[src/rtl/ctrl_unit_p_pkg.sv]
// Shared encodings for the microcoded control unit: opcodes, FSM states,
// bus source codes, control-vector bit positions and ALU operations.
package ctrl_unit_p_pkg;

  typedef enum logic [3:0] {
    OP_NOP    = 4'd0,
    OP_LDAC   = 4'd1,
    OP_LDIAC  = 4'd2,
    OP_STAC   = 4'd3,
    OP_MVACR  = 4'd4,
    OP_MVRAC  = 4'd5,
    OP_MVACAR = 4'd6,
    OP_ADD    = 4'd7,
    OP_SUB    = 4'd8,
    OP_MUL    = 4'd9,
    OP_LSHIFT = 4'd10,
    OP_INAC   = 4'd11,
    OP_JPNZ   = 4'd12,
    OP_JMPZ   = 4'd13,
    OP_CLAC   = 4'd14,
    OP_END    = 4'd15
  } opcode_e;

  typedef enum logic [2:0] {
    S_IDLE, S_FETCH, S_DECODE, S_MEM_ADDR, S_MEM_WAIT, S_EXEC, S_JUMP, S_HALT
  } state_e;

  typedef enum logic [2:0] {
    ALU_PASS   = 3'd0,
    ALU_ADD    = 3'd1,
    ALU_SUB    = 3'd2,
    ALU_MUL    = 3'd3,
    ALU_LSHIFT = 3'd4
  } alu_op_e;

  // bus source codes
  localparam logic [3:0] RS_NONE = 4'd0;
  localparam logic [3:0] RS_PC   = 4'd1;
  localparam logic [3:0] RS_IR   = 4'd4;
  localparam logic [3:0] RS_AC   = 4'd5;
  localparam logic [3:0] RS_GPR0 = 4'd7;
  localparam logic [3:0] RS_DM   = 4'd12;
  localparam logic [3:0] RS_IM   = 4'd13;

  // control-vector bit positions
  localparam int CB_PC   = 0;
  localparam int CB_AR   = 1;
  localparam int CB_IR   = 2;
  localparam int CB_AC   = 3;
  localparam int CB_R    = 4;
  localparam int CB_DM   = 5;
  localparam int CB_ALU  = 6;
  localparam int CB_GPR0 = 7;

  // bus source code for general register index n (R(n+1))
  function automatic logic [3:0] rs_gpr(input logic [3:0] n);
    return RS_GPR0 + n;
  endfunction

endpackage

[src/rtl/ctrl_mul_timer.sv]
// Down-counter that stretches the multiply over MUL_LAT cycles and flags
// the final cycle so the result strobe lands exactly once.
module ctrl_mul_timer #(
  parameter int MUL_LAT = 3
) (
  input  logic clk,
  input  logic rst_n,
  input  logic load,
  input  logic en,
  output logic last
);
  localparam logic [3:0] INIT = 4'(MUL_LAT - 1);

  logic [3:0] cnt;

  // load on decode, count down while the multiply executes
  always_ff @(posedge clk) begin
    if (!rst_n)                 cnt <= 4'd0;
    else if (load)              cnt <= INIT;
    else if (en && cnt != 4'd0) cnt <= cnt - 4'd1;
  end

  assign last = (cnt == 4'd0);

endmodule

[src/rtl/ctrl_unit_p.sv]
// Control unit FSM: fetch/decode/execute sequencing for the accumulator
// datapath. Outputs decode from state plus the latched opcode; only the
// memory-ack and start qualified strobes depend on inputs.
module ctrl_unit_p
  import ctrl_unit_p_pkg::*;
#(
  parameter  int NUM_GPR = 4,
  parameter  int MUL_LAT = 3,
  localparam int CW      = 7 + NUM_GPR
) (
  input  logic          clk,
  input  logic          rst_n,
  input  logic          start,
  input  logic [7:0]    instr,
  input  logic          z,
  input  logic          mem_ack,
  output logic          mem_req,
  output logic          mem_sel,
  output logic          mem_we,
  output logic [3:0]    read_sel,
  output logic [CW-1:0] write_en,
  output logic [CW-1:0] inc_en,
  output logic [CW-1:0] clr_en,
  output logic [2:0]    alu_op,
  output logic          end_process,
  output logic          illegal_op
);

  state_e     state, nxt;
  opcode_e    op_q;
  logic [3:0] idx_q;
  logic       mul_last;

  // decode-time view of IR
  opcode_e op_d;
  logic    gpr_ok, bad_idx;
  assign op_d    = opcode_e'(instr[7:4]);
  assign gpr_ok  = int'(instr[3:0]) < NUM_GPR;
  assign bad_idx = (op_d == OP_MVACR || op_d == OP_MVRAC) && !gpr_ok;

  ctrl_mul_timer #(.MUL_LAT(MUL_LAT)) u_mul_timer (
    .clk   (clk),
    .rst_n (rst_n),
    .load  (state == S_DECODE && op_d == OP_MUL),
    .en    (state == S_EXEC && op_q == OP_MUL),
    .last  (mul_last)
  );

  // state register and decode-time opcode latch
  always_ff @(posedge clk) begin
    if (!rst_n) begin
      state <= S_IDLE;
      op_q  <= OP_NOP;
      idx_q <= 4'd0;
    end else begin
      state <= nxt;
      if (state == S_DECODE) begin
        op_q  <= op_d;
        idx_q <= instr[3:0];
      end
    end
  end

  // sticky bad-index flag and registered halt indicator
  always_ff @(posedge clk) begin
    if (!rst_n) begin
      illegal_op  <= 1'b0;
      end_process <= 1'b0;
    end else begin
      if (state == S_DECODE && bad_idx) illegal_op <= 1'b1;
      end_process <= (nxt == S_HALT);
    end
  end

  // next-state and control-vector decode
  always_comb begin
    nxt      = state;
    mem_req  = 1'b0;
    mem_sel  = 1'b0;
    mem_we   = 1'b0;
    read_sel = RS_NONE;
    write_en = '0;
    inc_en   = '0;
    clr_en   = '0;
    alu_op   = ALU_PASS;

    case (state)
      S_IDLE: begin
        if (start) begin
          clr_en[CB_PC] = 1'b1;
          clr_en[CB_AR] = 1'b1;
          clr_en[CB_AC] = 1'b1;
          nxt           = S_FETCH;
        end
      end

      S_FETCH: begin
        mem_req  = 1'b1;
        read_sel = RS_IM;
        if (mem_ack) begin
          write_en[CB_IR] = 1'b1;
          nxt             = S_DECODE;
        end
      end

      S_DECODE: begin
        inc_en[CB_PC] = 1'b1;
        case (op_d)
          OP_NOP:                      nxt = S_FETCH;
          OP_LDAC, OP_LDIAC, OP_STAC:  nxt = S_MEM_ADDR;
          OP_MVACR, OP_MVRAC:          nxt = bad_idx ? S_FETCH : S_EXEC;
          OP_END:                      nxt = S_HALT;
          default:                     nxt = S_EXEC;
        endcase
      end

      S_MEM_ADDR: begin
        write_en[CB_AR] = 1'b1;
        read_sel        = (op_q == OP_LDIAC) ? RS_IR : RS_AC;
        nxt             = S_MEM_WAIT;
      end

      S_MEM_WAIT: begin
        mem_req = 1'b1;
        mem_sel = 1'b1;
        if (op_q == OP_STAC) begin
          mem_we   = 1'b1;
          read_sel = RS_AC;
          if (mem_ack) write_en[CB_DM] = 1'b1;
        end else begin
          read_sel = RS_DM;
          if (mem_ack) write_en[CB_AC] = 1'b1;
        end
        if (mem_ack) nxt = S_FETCH;
      end

      S_EXEC: begin
        nxt = S_FETCH;
        case (op_q)
          OP_MVACR: begin
            read_sel = RS_AC;
            for (int k = 0; k < NUM_GPR; k++)
              if (idx_q == 4'(k)) write_en[CB_GPR0 + k] = 1'b1;
          end
          OP_MVRAC: begin
            read_sel        = rs_gpr(idx_q);
            write_en[CB_AC] = 1'b1;
          end
          OP_MVACAR: begin
            read_sel        = RS_AC;
            write_en[CB_AR] = 1'b1;
          end
          OP_ADD:    begin alu_op = ALU_ADD;    write_en[CB_ALU] = 1'b1; end
          OP_SUB:    begin alu_op = ALU_SUB;    write_en[CB_ALU] = 1'b1; end
          OP_LSHIFT: begin alu_op = ALU_LSHIFT; write_en[CB_ALU] = 1'b1; end
          OP_MUL: begin
            alu_op = ALU_MUL;
            if (mul_last) write_en[CB_ALU] = 1'b1;
            else          nxt = S_EXEC;
          end
          OP_INAC:  inc_en[CB_AC] = 1'b1;
          OP_CLAC:  clr_en[CB_AC] = 1'b1;
          OP_JPNZ:  nxt = z ? S_FETCH : S_JUMP;
          OP_JMPZ:  nxt = z ? S_JUMP : S_FETCH;
          default:  nxt = S_FETCH;
        endcase
      end

      S_JUMP: begin
        read_sel        = RS_IR;
        write_en[CB_PC] = 1'b1;
        nxt             = S_FETCH;
      end

      S_HALT: begin
        if (start) nxt = S_IDLE;
      end

      default: nxt = S_IDLE;
    endcase

    // reset silences every strobe immediately, not just after the edge
    if (!rst_n) begin
      nxt      = S_IDLE;
      mem_req  = 1'b0;
      mem_sel  = 1'b0;
      mem_we   = 1'b0;
      read_sel = RS_NONE;
      write_en = '0;
      inc_en   = '0;
      clr_en   = '0;
      alu_op   = ALU_PASS;
    end
  end

endmodule

[config.mk]
export PLATFORM = asap7
export DESIGN_NAME = ctrl_unit_p
export DESIGN_NICKNAME = d
export VERILOG_FILES = /design/src/rtl/ctrl_unit_p_pkg.sv /design/src/rtl/ctrl_mul_timer.sv /design/src/rtl/ctrl_unit_p.sv
export SDC_FILE = /design/constraint.sdc
export NUM_CORES = 1
export LEC_CHECK = 0
export BUFFER_PORTS_ARGS = -buffer_cell BUFx2_ASAP7_75t_R
export CORE_AREA = 1.5 1.5 8.4 8.6
export CORNER = TC
export DETAILED_ROUTE_END_ITERATION = 12
export DIE_AREA = 0 0 9.9 10.1
export PLACE_DENSITY = 0.76
export SLEW_MARGIN = 20
export SYNTH_ARGS = -nofsm -noshare
export SYNTH_HDL_FRONTEND = slang
export SYNTH_HIERARCHICAL = 1
export SYNTH_MINIMUM_KEEP_SIZE = 0
export SYNTH_SLANG_ARGS = --single-unit
[constraint.sdc]
# times in ps, capacitances in fF
create_clock -name clk -period 309 [get_ports clk]
set_input_delay 77.25 -clock clk [delete_from_list [all_inputs] [get_ports clk]]
set_output_delay 77.25 -clock clk [all_outputs]
set_load 2 [all_outputs]
==> flow_metrics.py, run 1 <==
metrics = {
    "outcome": {
        "outcome": "finished, violations left",
        "violations": "negative setup slack",
    },
    "critical_path": {
        "arrival_ps": 276,
        "crit_family": "simple AND/OR/NAND/NOR gates",
        "cp_slowest_cell": "DFFHQNx1",
        "reg2reg_to": "u_mul_timer/cnt[0]",
        "reg2reg_depth": 8,
        "path_buf_inv": 2,
        "crit_fanout": 4,
        "reg2reg_from": "state[0]",
        "worst_setup_path_start_kind": "flip-flop",
        "worstPathCellList": "INVx6, AND4x1, AND4x2, AO222x2, AND2x4, BUFx6f",
        "r2r_slack_ps": 21,
        "max_stage_delay_ps": 73,
        "worstSetupEndpointType": "primary output",
        "path_class": "reg2out",
        "required_ps": 232,
    },
    "finish": {
        "fin_util": 0.6224,
        "n_fill_cell": 259,
        "layout-drive-gt1-share": 0.5613,
        "final_common_cell": "BUFx3",
        "antenna_cells": 0,
        "area_delta_synth_final_pct": 35.81,
        "final_cell_mix": "BUFx3 (40), BUFx2 (26), TIELOx1 (18), DFFHQNx1 (17), INVx1 (15)",
        "fin_nets": 267,
    },
    "detailed_routing": {
        "dr.pass1.iters": 2,
        "routed_wl_um": 501,
        "ant_nets": 0,
        "drc_errors": 0,
        "wl_per_cell_um": 1.653,
        "vias_per_cell": 6.221,
        "first_iter_violations": 44,
        "num_vias": 1885,
    },
    "floorplanning": {
        "die_x_um": 9.900,
        "start_util": 0.4583,
        "dieArea_um2": 99.99,
        "pin_count": 58,
        "fp-row-count": 25,
        "chipHeight_um": 10.10,
        "core_area_um2": 46.29,
    },
    "sta": {
        "finClkSkew_ps": 4.654,
        "rsz0062_at_grt": "yes",
        "fin_crit_sh": 1.142,
        "slew_headroom": 0.8422,
        "worst_pin_slew_ps": 50.48,
        "worst_slack_ps": -43.79,
        "hold_violations": 0,
        "max_freq_ghz": 2.835,
        "slew_violations": 0,
        "period_minus_slack_ps": 352.8,
        "setup_violations": 22,
    },
    "power_and_ir_drop": {
        "p_leak_nw": 33.36,
        "vdd_drop_max_mv": 1.686,
        "power.density_nw_per_um2": 5425,
    },
    "placement": {
        "dpl.hpwl_um": 403.2,
        "port_buffers": 39,
        "gp_congestion": 0.5183,
        "dp_slack_ps": -5.172,
    },
    "clock_tree": {
        "htreeDepth": 1,
        "clock-root-buffer": "BUFx2",
        "clk_pin_slew_worst_paths_ps": 32,
        "cts_tree": "built",
        "clk_path_buf_depth": 2,
        "hold_buffers": 0,
        "worstSkewPairLatency_ps": 45,
        "cts_buffers": 3,
        "clock_sinks": 17,
    },
    "synth": {
        "yosys_warnings": 33,
        "syn-cell-area_um2": 21.21,
        "ys_types": 40,
        "seq_area_frac_synth": 0.2337,
        "synth.avg_cell_area_um2": 0.1147,
        "async_flop_share": 0,
        "syn_inst": 185,
        "ys_ff_latch": 17,
        "ys.flop_type": "DFFHQNx1",
    },
    "job": {
        "max-cap-violations": 0,
    },
    "grt": {
        "grt_use_total": 0.05916,
        "gr-total-overflow": 0,
        "first_global_vias": 1735,
        "grt_pass1_wl_um": 773,
        "grt_max_degree": 13,
    },
    "hold_path": {
        "hp-class": "reg2reg",
        "worstHoldStart": "illegal_op",
        "hold_end": "illegal_op",
        "hold_depth": 1,
    },
}
==> area by class of cell <==
cell class                 instances  area, µm²  area share
inverter                          20      1.050     0.03644
clock buffer                       4     0.2916     0.01012
timing repair buffer              75      6.998      0.2429
multi-input combinational        119      13.27      0.4605
sequential                        17      4.957      0.1721
tie                               18     0.7873     0.02733
tap                               50      1.458     0.05061
==> power by group <==
part           internal [mW]  total (mW)  switching [mW]
clock                 0.0132      0.0341          0.0209
sequential            0.0680      0.0701         0.00213
combinational         0.0267      0.0521          0.0254
total                  0.108       0.156          0.0484
==> synth_stat cells (2+ instances only) <==
library cell   n  area share
INVx1         17       0.035
DFFHQNx1      17        0.23
OR4x2          2       0.011
AOI21x1        3       0.016
AND2x2        13       0.054
OR2x2          4       0.016
OR5x1          2       0.011
XOR2x2         3       0.023
NOR2x1         6       0.025
OA21x2         8       0.038
OR3x1          4       0.016
BUFx2         22       0.076
AO21x1         7       0.029
AO32x1         4       0.022
OR4x1          3       0.014
AND3x1        14       0.058
BUFx3          4       0.016
AND5x2         2       0.027
AND4x2         2       0.011
AND4x1        11       0.053
AND3x2         4       0.019
OA211x2       10       0.055
NAND2x1        6       0.025
==> metal layers <==
| metal | GRT usage | wire length, µm |
|---|---|---|
| M2 | 0.1179 | 184 |
| M3 | 0.1232 | 238 |
| M5 | 0.02681 | 33 |
| M4 | 0.01934 | 45 |
| M7 | 0 | 0 |
| M6 | 0 | 0 |
==> stage by stage <==
step	hold slack, ps	power (mW)	cells	area [µm²]	setup TNS (ps)
6_report	52.78	0.1563	303	28.81	-569.3
5_1_grt	56.69	0.1606	303	28.81	-686.1
4_1_cts	53.77	0.1540	300	28.12	-546.6
3_5_place_dp	54.30	0.1172	285	25.85	-19.86
3_3_place_gp	53.33	0.1171	285	25.85	-15.18
2_1_floorplan	51.53	0.1098	202	21.96	0
==> cell families (layout without fill, tap and decap cells) <==
| logic type | Yosys count | in the layout | synth area share |
|---|---|---|---|
| AND/OR/NAND/NOR | 78 | 78 | 0.3766 |
| buffers and inverters | 48 | 99 | 0.1567 |
| AO/OA/AOI/OAI | 37 | 37 | 0.2007 |
| flip-flops | 17 | 17 | 0.2337 |
| XOR/XNOR | 4 | 4 | 0.03024 |
| other | 1 | 18 | 0.002062 |
==> flip-flops by register name, indices dropped and copies added (netlist names) <==
signal,flops
op_q,4
end_process,1
idx_q,4
illegal_op,1
u_mul_timer/cnt,4
state,3
==> worst max-delay path by stage <==
| stage | start | to | cells after the start |
|---|---|---|---|
| 2_1_floorplan | state[0] | write_en[10] | 6 |
| 3_3_place_gp | state[0] | write_en[7] | 6 |
| 3_5_place_dp | state[0] | write_en[7] | 6 |
| 4_1_cts | state[0] | read_sel[3] | 6 |
| 5_1_grt | state[0] | read_sel[2] | 6 |
| 6_report | state[0] | read_sel[3] | 6 |
==> what timing repair did <==
| action | in CTS | in global routing |
|---|---|---|
| hold endpoints to repair | 0 | 0 |
| setup buffers | 12 | 5 |
| endpoints found under the setup margin | 23 | 24 |
| gates resized for setup | 33 | 13 |
| pin swaps | 13 | 9 |
(Power assumes the default switching activity.)
==> run 2: changes to the inputs <==
--- a/config.mk
+++ b/config.mk
@@ -10,7 +10,7 @@
 export CORNER = TC
 export DETAILED_ROUTE_END_ITERATION = 12
 export DIE_AREA = 0 0 9.9 10.1
-export PLACE_DENSITY = 0.76
+export PLACE_DENSITY = 0.87
 export SLEW_MARGIN = 20
 export SYNTH_ARGS = -nofsm -noshare
 export SYNTH_HDL_FRONTEND = slang
==> flow_metrics.py, run 2 (synthesized netlist as in run 1, its figures left out) <==
metrics = {
    "sta": {
        "slew_violations": 0,
        "fin_crit_sh": 1.141,
        "setup_violations": 20,
        "slew_headroom": 0.8304,
        "rsz0062_at_grt": "yes",
        "tns_ps": -562.7,
        "max_freq_ghz": 2.837,
        "hold_violations": 0,
        "fin_hold_ws_ps": 52.30,
        "worst_pin_slew_ps": 54.29,
        "worst_slack_ps": -43.54,
        "finClkSkew_ps": 3.927,
        "period_minus_slack_ps": 352.5,
    },
    "power_and_ir_drop": {
        "p_clk_frac": 0.270,
        "switching_share": 0.2942,
        "p_seq_frac": 0.421,
        "p_int_uw": 117.8,
        "p_switching_uw": 49.13,
        "vdd_drop_max_mv": 1.813,
        "p_leak_nw": 32.10,
        "combPwrFrac": 0.310,
        "finalPower_uw": 167.0,
        "power.density_nw_per_um2": 5886,
    },
    "finish": {
        "n_fill_cell": 254,
        "fin_nets": 263,
        "area_delta_synth_final_pct": 33.75,
        "final_cell_mix": "BUFx3 (40), BUFx2 (23), TIELOx1 (18), INVx1 (17), DFFHQNx1 (17)",
        "antenna_cells": 0,
        "top_regs": "idx_q: 4 flops, op_q: 4 flops, u_mul_timer/cnt: 4 flops",
        "fin_area_um2": 28.37,
        "layout-drive-gt1-share": 0.5422,
        "final_common_cell": "BUFx3",
    },
    "detailed_routing": {
        "first_iter_violations": 50,
        "routed_wl_um": 522,
        "drc_errors": 0,
        "ant_nets": 0,
        "dr.pass1.iters": 3,
        "wl_per_cell_um": 1.746,
        "vias_per_cell": 6.308,
        "num_vias": 1886,
    },
    "floorplanning": {
        "chipHeight_um": 10.10,
        "die_x_um": 9.900,
        "fp-row-count": 25,
        "pin_count": 58,
        "core_area_um2": 46.29,
        "dieArea_um2": 99.99,
        "start_util": 0.4583,
    },
    "clock_tree": {
        "clk_pin_slew_worst_paths_ps": 32,
        "cts_tree": "built",
        "clk_path_buf_depth": 2,
        "clock-root-buffer": "BUFx2",
        "clock_sinks": 17,
        "worstSkewPairLatency_ps": 46,
        "cts_buffers": 3,
        "htreeDepth": 1,
        "hold_buffers": 0,
    },
    "critical_path": {
        "required_ps": 232,
        "worstPathCellList": "INVx6, AND4x1, AND4x2, AO222x2, AND2x4, BUFx6f",
        "path_class": "reg2out",
        "cp_slowest_cell": "DFFHQNx1",
        "crit_family": "simple AND/OR/NAND/NOR gates",
        "crit_fanout": 4,
        "worst_setup_path_start_kind": "flip-flop",
        "max_stage_delay_ps": 73,
        "path_buf_inv": 2,
        "worstSetupEndpointType": "primary output",
        "arrival_ps": 275,
    },
    "placement": {
        "port_buffers": 39,
        "gp_congestion": 0.5101,
        "dpl.hpwl_um": 413.7,
        "dpl_cell_area_um2": 25.76,
    },
    "grt": {
        "grt_use_total": 0.06304,
        "grt_max_degree": 13,
        "gr-total-overflow": 0,
        "first_global_vias": 1789,
        "grt_pass1_wl_um": 824,
    },
    "hold_path": {
        "hp-class": "reg2reg",
    },
    "job": {
        "max-cap-violations": 0,
    },
    "outcome": {
        "violations": "negative setup slack",
        "outcome": "finished, violations left",
    },
}
## run 2: changes by cell type in the layout (fill, tap and decap cells not counted)
cell and delta:
BUFx2 -3, BUFx10 +1, BUFx6f -2, INVx2 -1
INVx1 +2, AND2x2 +1, AND2x4 -1, INVx4 -1
AND3x1 +1, AND3x2 -1
## run 2: worst paths after layout
check,cells past startpoint,start,slack [ps],endpoint
max,6,state[0],-44,read_sel[3]
min,1,illegal_op,52,illegal_op
max reg2reg,9,state[0],11,u_mul_timer/cnt[1]
min reg2reg,1,illegal_op,52,illegal_op
## run 2: power by group through the flow
| stage | Sequential (mW) | Clock [mW] | Combinational [mW] |
|---|---|---|---|
| 2_1_floorplan | 0.0728 | 0 | 0.0370 |
| 3_3_place_gp | 0.0732 | 0 | 0.0434 |
| 3_5_place_dp | 0.0733 | 0 | 0.0437 |
| 4_1_cts | 0.0702 | 0.0452 | 0.0484 |
| 5_1_grt | 0.0704 | 0.0471 | 0.0540 |
| 6_report | 0.0702 | 0.0451 | 0.0517 |
## run 2: per-layer routing
| metal | global-route usage | wire length, µm | vias to the layer above |
|---|---|---|---|
| M1 | - | - | 750 |
| M2 | 0.1246 | 182 | 986 |
| M3 | 0.1355 | 264 | 117 |
| M4 | 0.02135 | 48 | 33 |
| M5 | 0.02298 | 27 | 0 |
| M6 | 0 | 0 | 0 |
| M7 | 0 | 0 | - |
## run 2: layout make-up
| cell class | count | area, µm² | share of cell area |
|---|---|---|---|
| tie cells | 18 | 0.7873 | 0.02775 |
| well taps | 50 | 1.458 | 0.05139 |
| repair buffers | 71 | 6.561 | 0.2312 |
| inverters | 20 | 0.9914 | 0.03494 |
| flip-flops and latches | 17 | 4.957 | 0.1747 |
| clock buffers | 4 | 0.4228 | 0.01490 |
| multi-input cells | 119 | 13.19 | 0.4651 |
## run 2: what timing repair did
action / 4_1_cts / 5_1_grt
gates resized for setup: 31 / 7
cloned: 0 / 0
pin swaps: 8 / 11
setup buffers: 10 / 4
endpoints found under the setup margin: 23 / 24
## run 2: metrics by stage
stage               setup WS [ps]  utilization  std cells
floorplan                  0.7128            -        202
global placement           -3.705       0.5565        284
detailed placement         -6.582       0.5565        284
CTS                        -42.00       0.6003        296
global route               -50.58       0.6129        299
finish                     -43.54       0.6129        299
==> run 3: changes to the inputs <==
--- a/config.mk
+++ b/config.mk
@@ -8,6 +8,7 @@
 export BUFFER_PORTS_ARGS = -buffer_cell BUFx2_ASAP7_75t_R
 export CORE_AREA = 1.5 1.5 8.4 8.6
 export CORNER = TC
+export CTS_BUF_LIST = BUFx16f_ASAP7_75t_R
 export DETAILED_ROUTE_END_ITERATION = 12
 export DIE_AREA = 0 0 9.9 10.1
 export PLACE_DENSITY = 0.87
==> flow_metrics.py, run 3 (synthesized netlist as in run 1, its figures left out) <==
metrics = {
    "finish": {
        "final_common_cell": "BUFx3",
        "multiInputGateArea_um2": 13.09,
        "fin_cells": 300,
        "antenna_cells": 0,
        "layout-drive-gt1-share": 0.5480,
        "final_cell_mix": "BUFx3 (38), BUFx2 (22), TIELOx1 (18), DFFHQNx1 (17), INVx1 (16)",
        "seqCellArea_um2": 4.957,
        "top_regs": "idx_q: 4 flops, op_q: 4 flops, u_mul_timer/cnt: 4 flops",
        "fin_area_um2": 28.97,
        "fin_nets": 264,
        "n_fill_cell": 232,
        "area_delta_synth_final_pct": 36.56,
        "fin_util": 0.6258,
    },
    "sta": {
        "fin_crit_sh": 1.103,
        "finClkSkew_ps": 1.457,
        "hold_violations": 0,
        "slew_violations": 0,
        "max_freq_ghz": 2.934,
        "tns_ps": -366.6,
        "setup_violations": 18,
        "worst_slack_ps": -31.85,
        "rsz0062_at_grt": "yes",
        "slew_headroom": 0.8299,
        "fin_hold_ws_ps": 53.33,
        "period_minus_slack_ps": 340.9,
        "worst_pin_slew_ps": 54.44,
    },
    "clock_tree": {
        "clk_path_buf_depth": 2,
        "cts_tree": "built",
        "cts_buffers": 3,
        "clock_sinks": 17,
        "htreeDepth": 1,
        "worstSkewPairLatency_ps": 36,
        "clock-root-buffer": "BUFx16f",
        "clk_pin_slew_worst_paths_ps": 10,
        "hold_buffers": 0,
    },
    "floorplanning": {
        "core_area_um2": 46.29,
        "dieArea_um2": 99.99,
        "fp-row-count": 25,
        "start_util": 0.4583,
        "die_x_um": 9.900,
        "chipHeight_um": 10.10,
        "pin_count": 58,
    },
    "critical_path": {
        "r2r_slack_ps": 22,
        "reg2reg_to": "u_mul_timer/cnt[0]",
        "max_stage_delay_ps": 67,
        "crit_fanout": 4,
        "cp_slowest_cell": "DFFHQNx1",
        "reg2reg_from": "state[0]",
        "worst_setup_path_start_kind": "flip-flop",
        "critical_path.startpoint": "state[0]",
        "worstSetupEndpointType": "primary output",
        "reg2reg_depth": 8,
        "required_ps": 232,
        "worstPathCellList": "INVx6, AND4x1, AND4x2, AO222x2, AND2x4, BUFx6f",
        "path_class": "reg2out",
        "arrival_ps": 264,
    },
    "detailed_routing": {
        "routed_wl_um": 540,
        "wl_per_cell_um": 1.800,
        "ant_nets": 0,
        "first_iter_violations": 46,
        "vias_per_cell": 6.427,
        "num_vias": 1928,
        "drc_errors": 0,
        "dr.pass1.iters": 4,
    },
    "hold_path": {
        "worstHoldStart": "illegal_op",
        "hold_end": "illegal_op",
        "hp-class": "reg2reg",
        "hold_depth": 1,
    },
    "placement": {
        "gp_congestion": 0.5101,
        "dpl.hpwl_um": 413.7,
        "port_buffers": 39,
        "place_inst": 284,
        "dpl_cell_area_um2": 25.76,
    },
    "power_and_ir_drop": {
        "p_leak_nw": 33.09,
        "vdd_drop_max_mv": 2.400,
        "power.density_nw_per_um2": 7600,
    },
    "grt": {
        "grt_max_degree": 13,
        "use_m4": 0.02135,
        "grt_use_m2": 0.1297,
        "grt_use_m3": 0.1368,
        "first_global_vias": 1799,
        "gr-total-overflow": 0,
        "grt_pass1_wl_um": 836,
        "grt_use_total": 0.06476,
        "grt.busiest_layer": "M3",
    },
    "job": {
        "max-cap-violations": 0,
    },
    "outcome": {
        "outcome": "finished, violations left",
        "violations": "negative setup slack",
    },
}
## run 3: cell types whose count changed in the layout (fill, tap and decap cells not counted), sizes merged
cell / previous run / this run
INV: 20 / 21
## run 3: layout make-up
class / count / area share
well taps: 50 / 0.05033
inverters: 20 / 0.03473
repair buffers: 72 / 0.2295
tie cells: 18 / 0.02718
clock buffers: 3 / 0.03322
flip-flops and latches: 17 / 0.1711
clock inverters: 1 / 0.002013
multi-input cells: 119 / 0.4519
## run 3: critical path: cells and delay by family (launching register included)
| family | cells | cell delay [ps] |
|---|---|---|
| flops | 1 | 67 |
| compound gates | 1 | 29 |
| buf+inv | 2 | 30 |
| simple gates | 3 | 99 |
## run 3: how the worst max path moves through the flow
stage,slack (ps),to,cells past startpoint
floorplan,0.7,write_en[10],6
global placement,-4,write_en[9],6
detailed placement,-7,write_en[8],6
CTS,-26,read_sel[3],6
global route,-37,read_sel[3],6
finish,-32,read_sel[3],6
## run 3: what timing repair did
action / CTS / global route
pin swaps: 7 / 6
setup buffers: 8 / 7
gates cloned: 0 / 0
setup endpoints to repair: 18 / 19
gates resized for setup: 21 / 16
## run 3: power breakdown
part	switching, mW	total (mW)	internal (mW)	leakage (nW)
Clock	0.0275	0.0954	0.0679	1.59
Sequential	0.00238	0.0719	0.0695	3.74
Combinational	0.0257	0.0529	0.0271	27.8
Total	0.0556	0.220	0.165	33.1
## run 3: metal layers
layer / vias up / wire length (µm)
M1: 752 / -
M2: 998 / 191
M3: 143 / 270
M4: 35 / 50
M5: 0 / 28
M6: 0 / 0
M7: - / 0
## run 3: through the flow
step           power [mW]  setup slack [ps]
5_1_grt            0.2247            -36.60
6_report           0.2202            -31.85
3_5_place_dp       0.1170            -6.582
3_3_place_gp       0.1166            -3.705
2_1_floorplan      0.1098            0.7128
4_1_cts            0.2151            -26.18
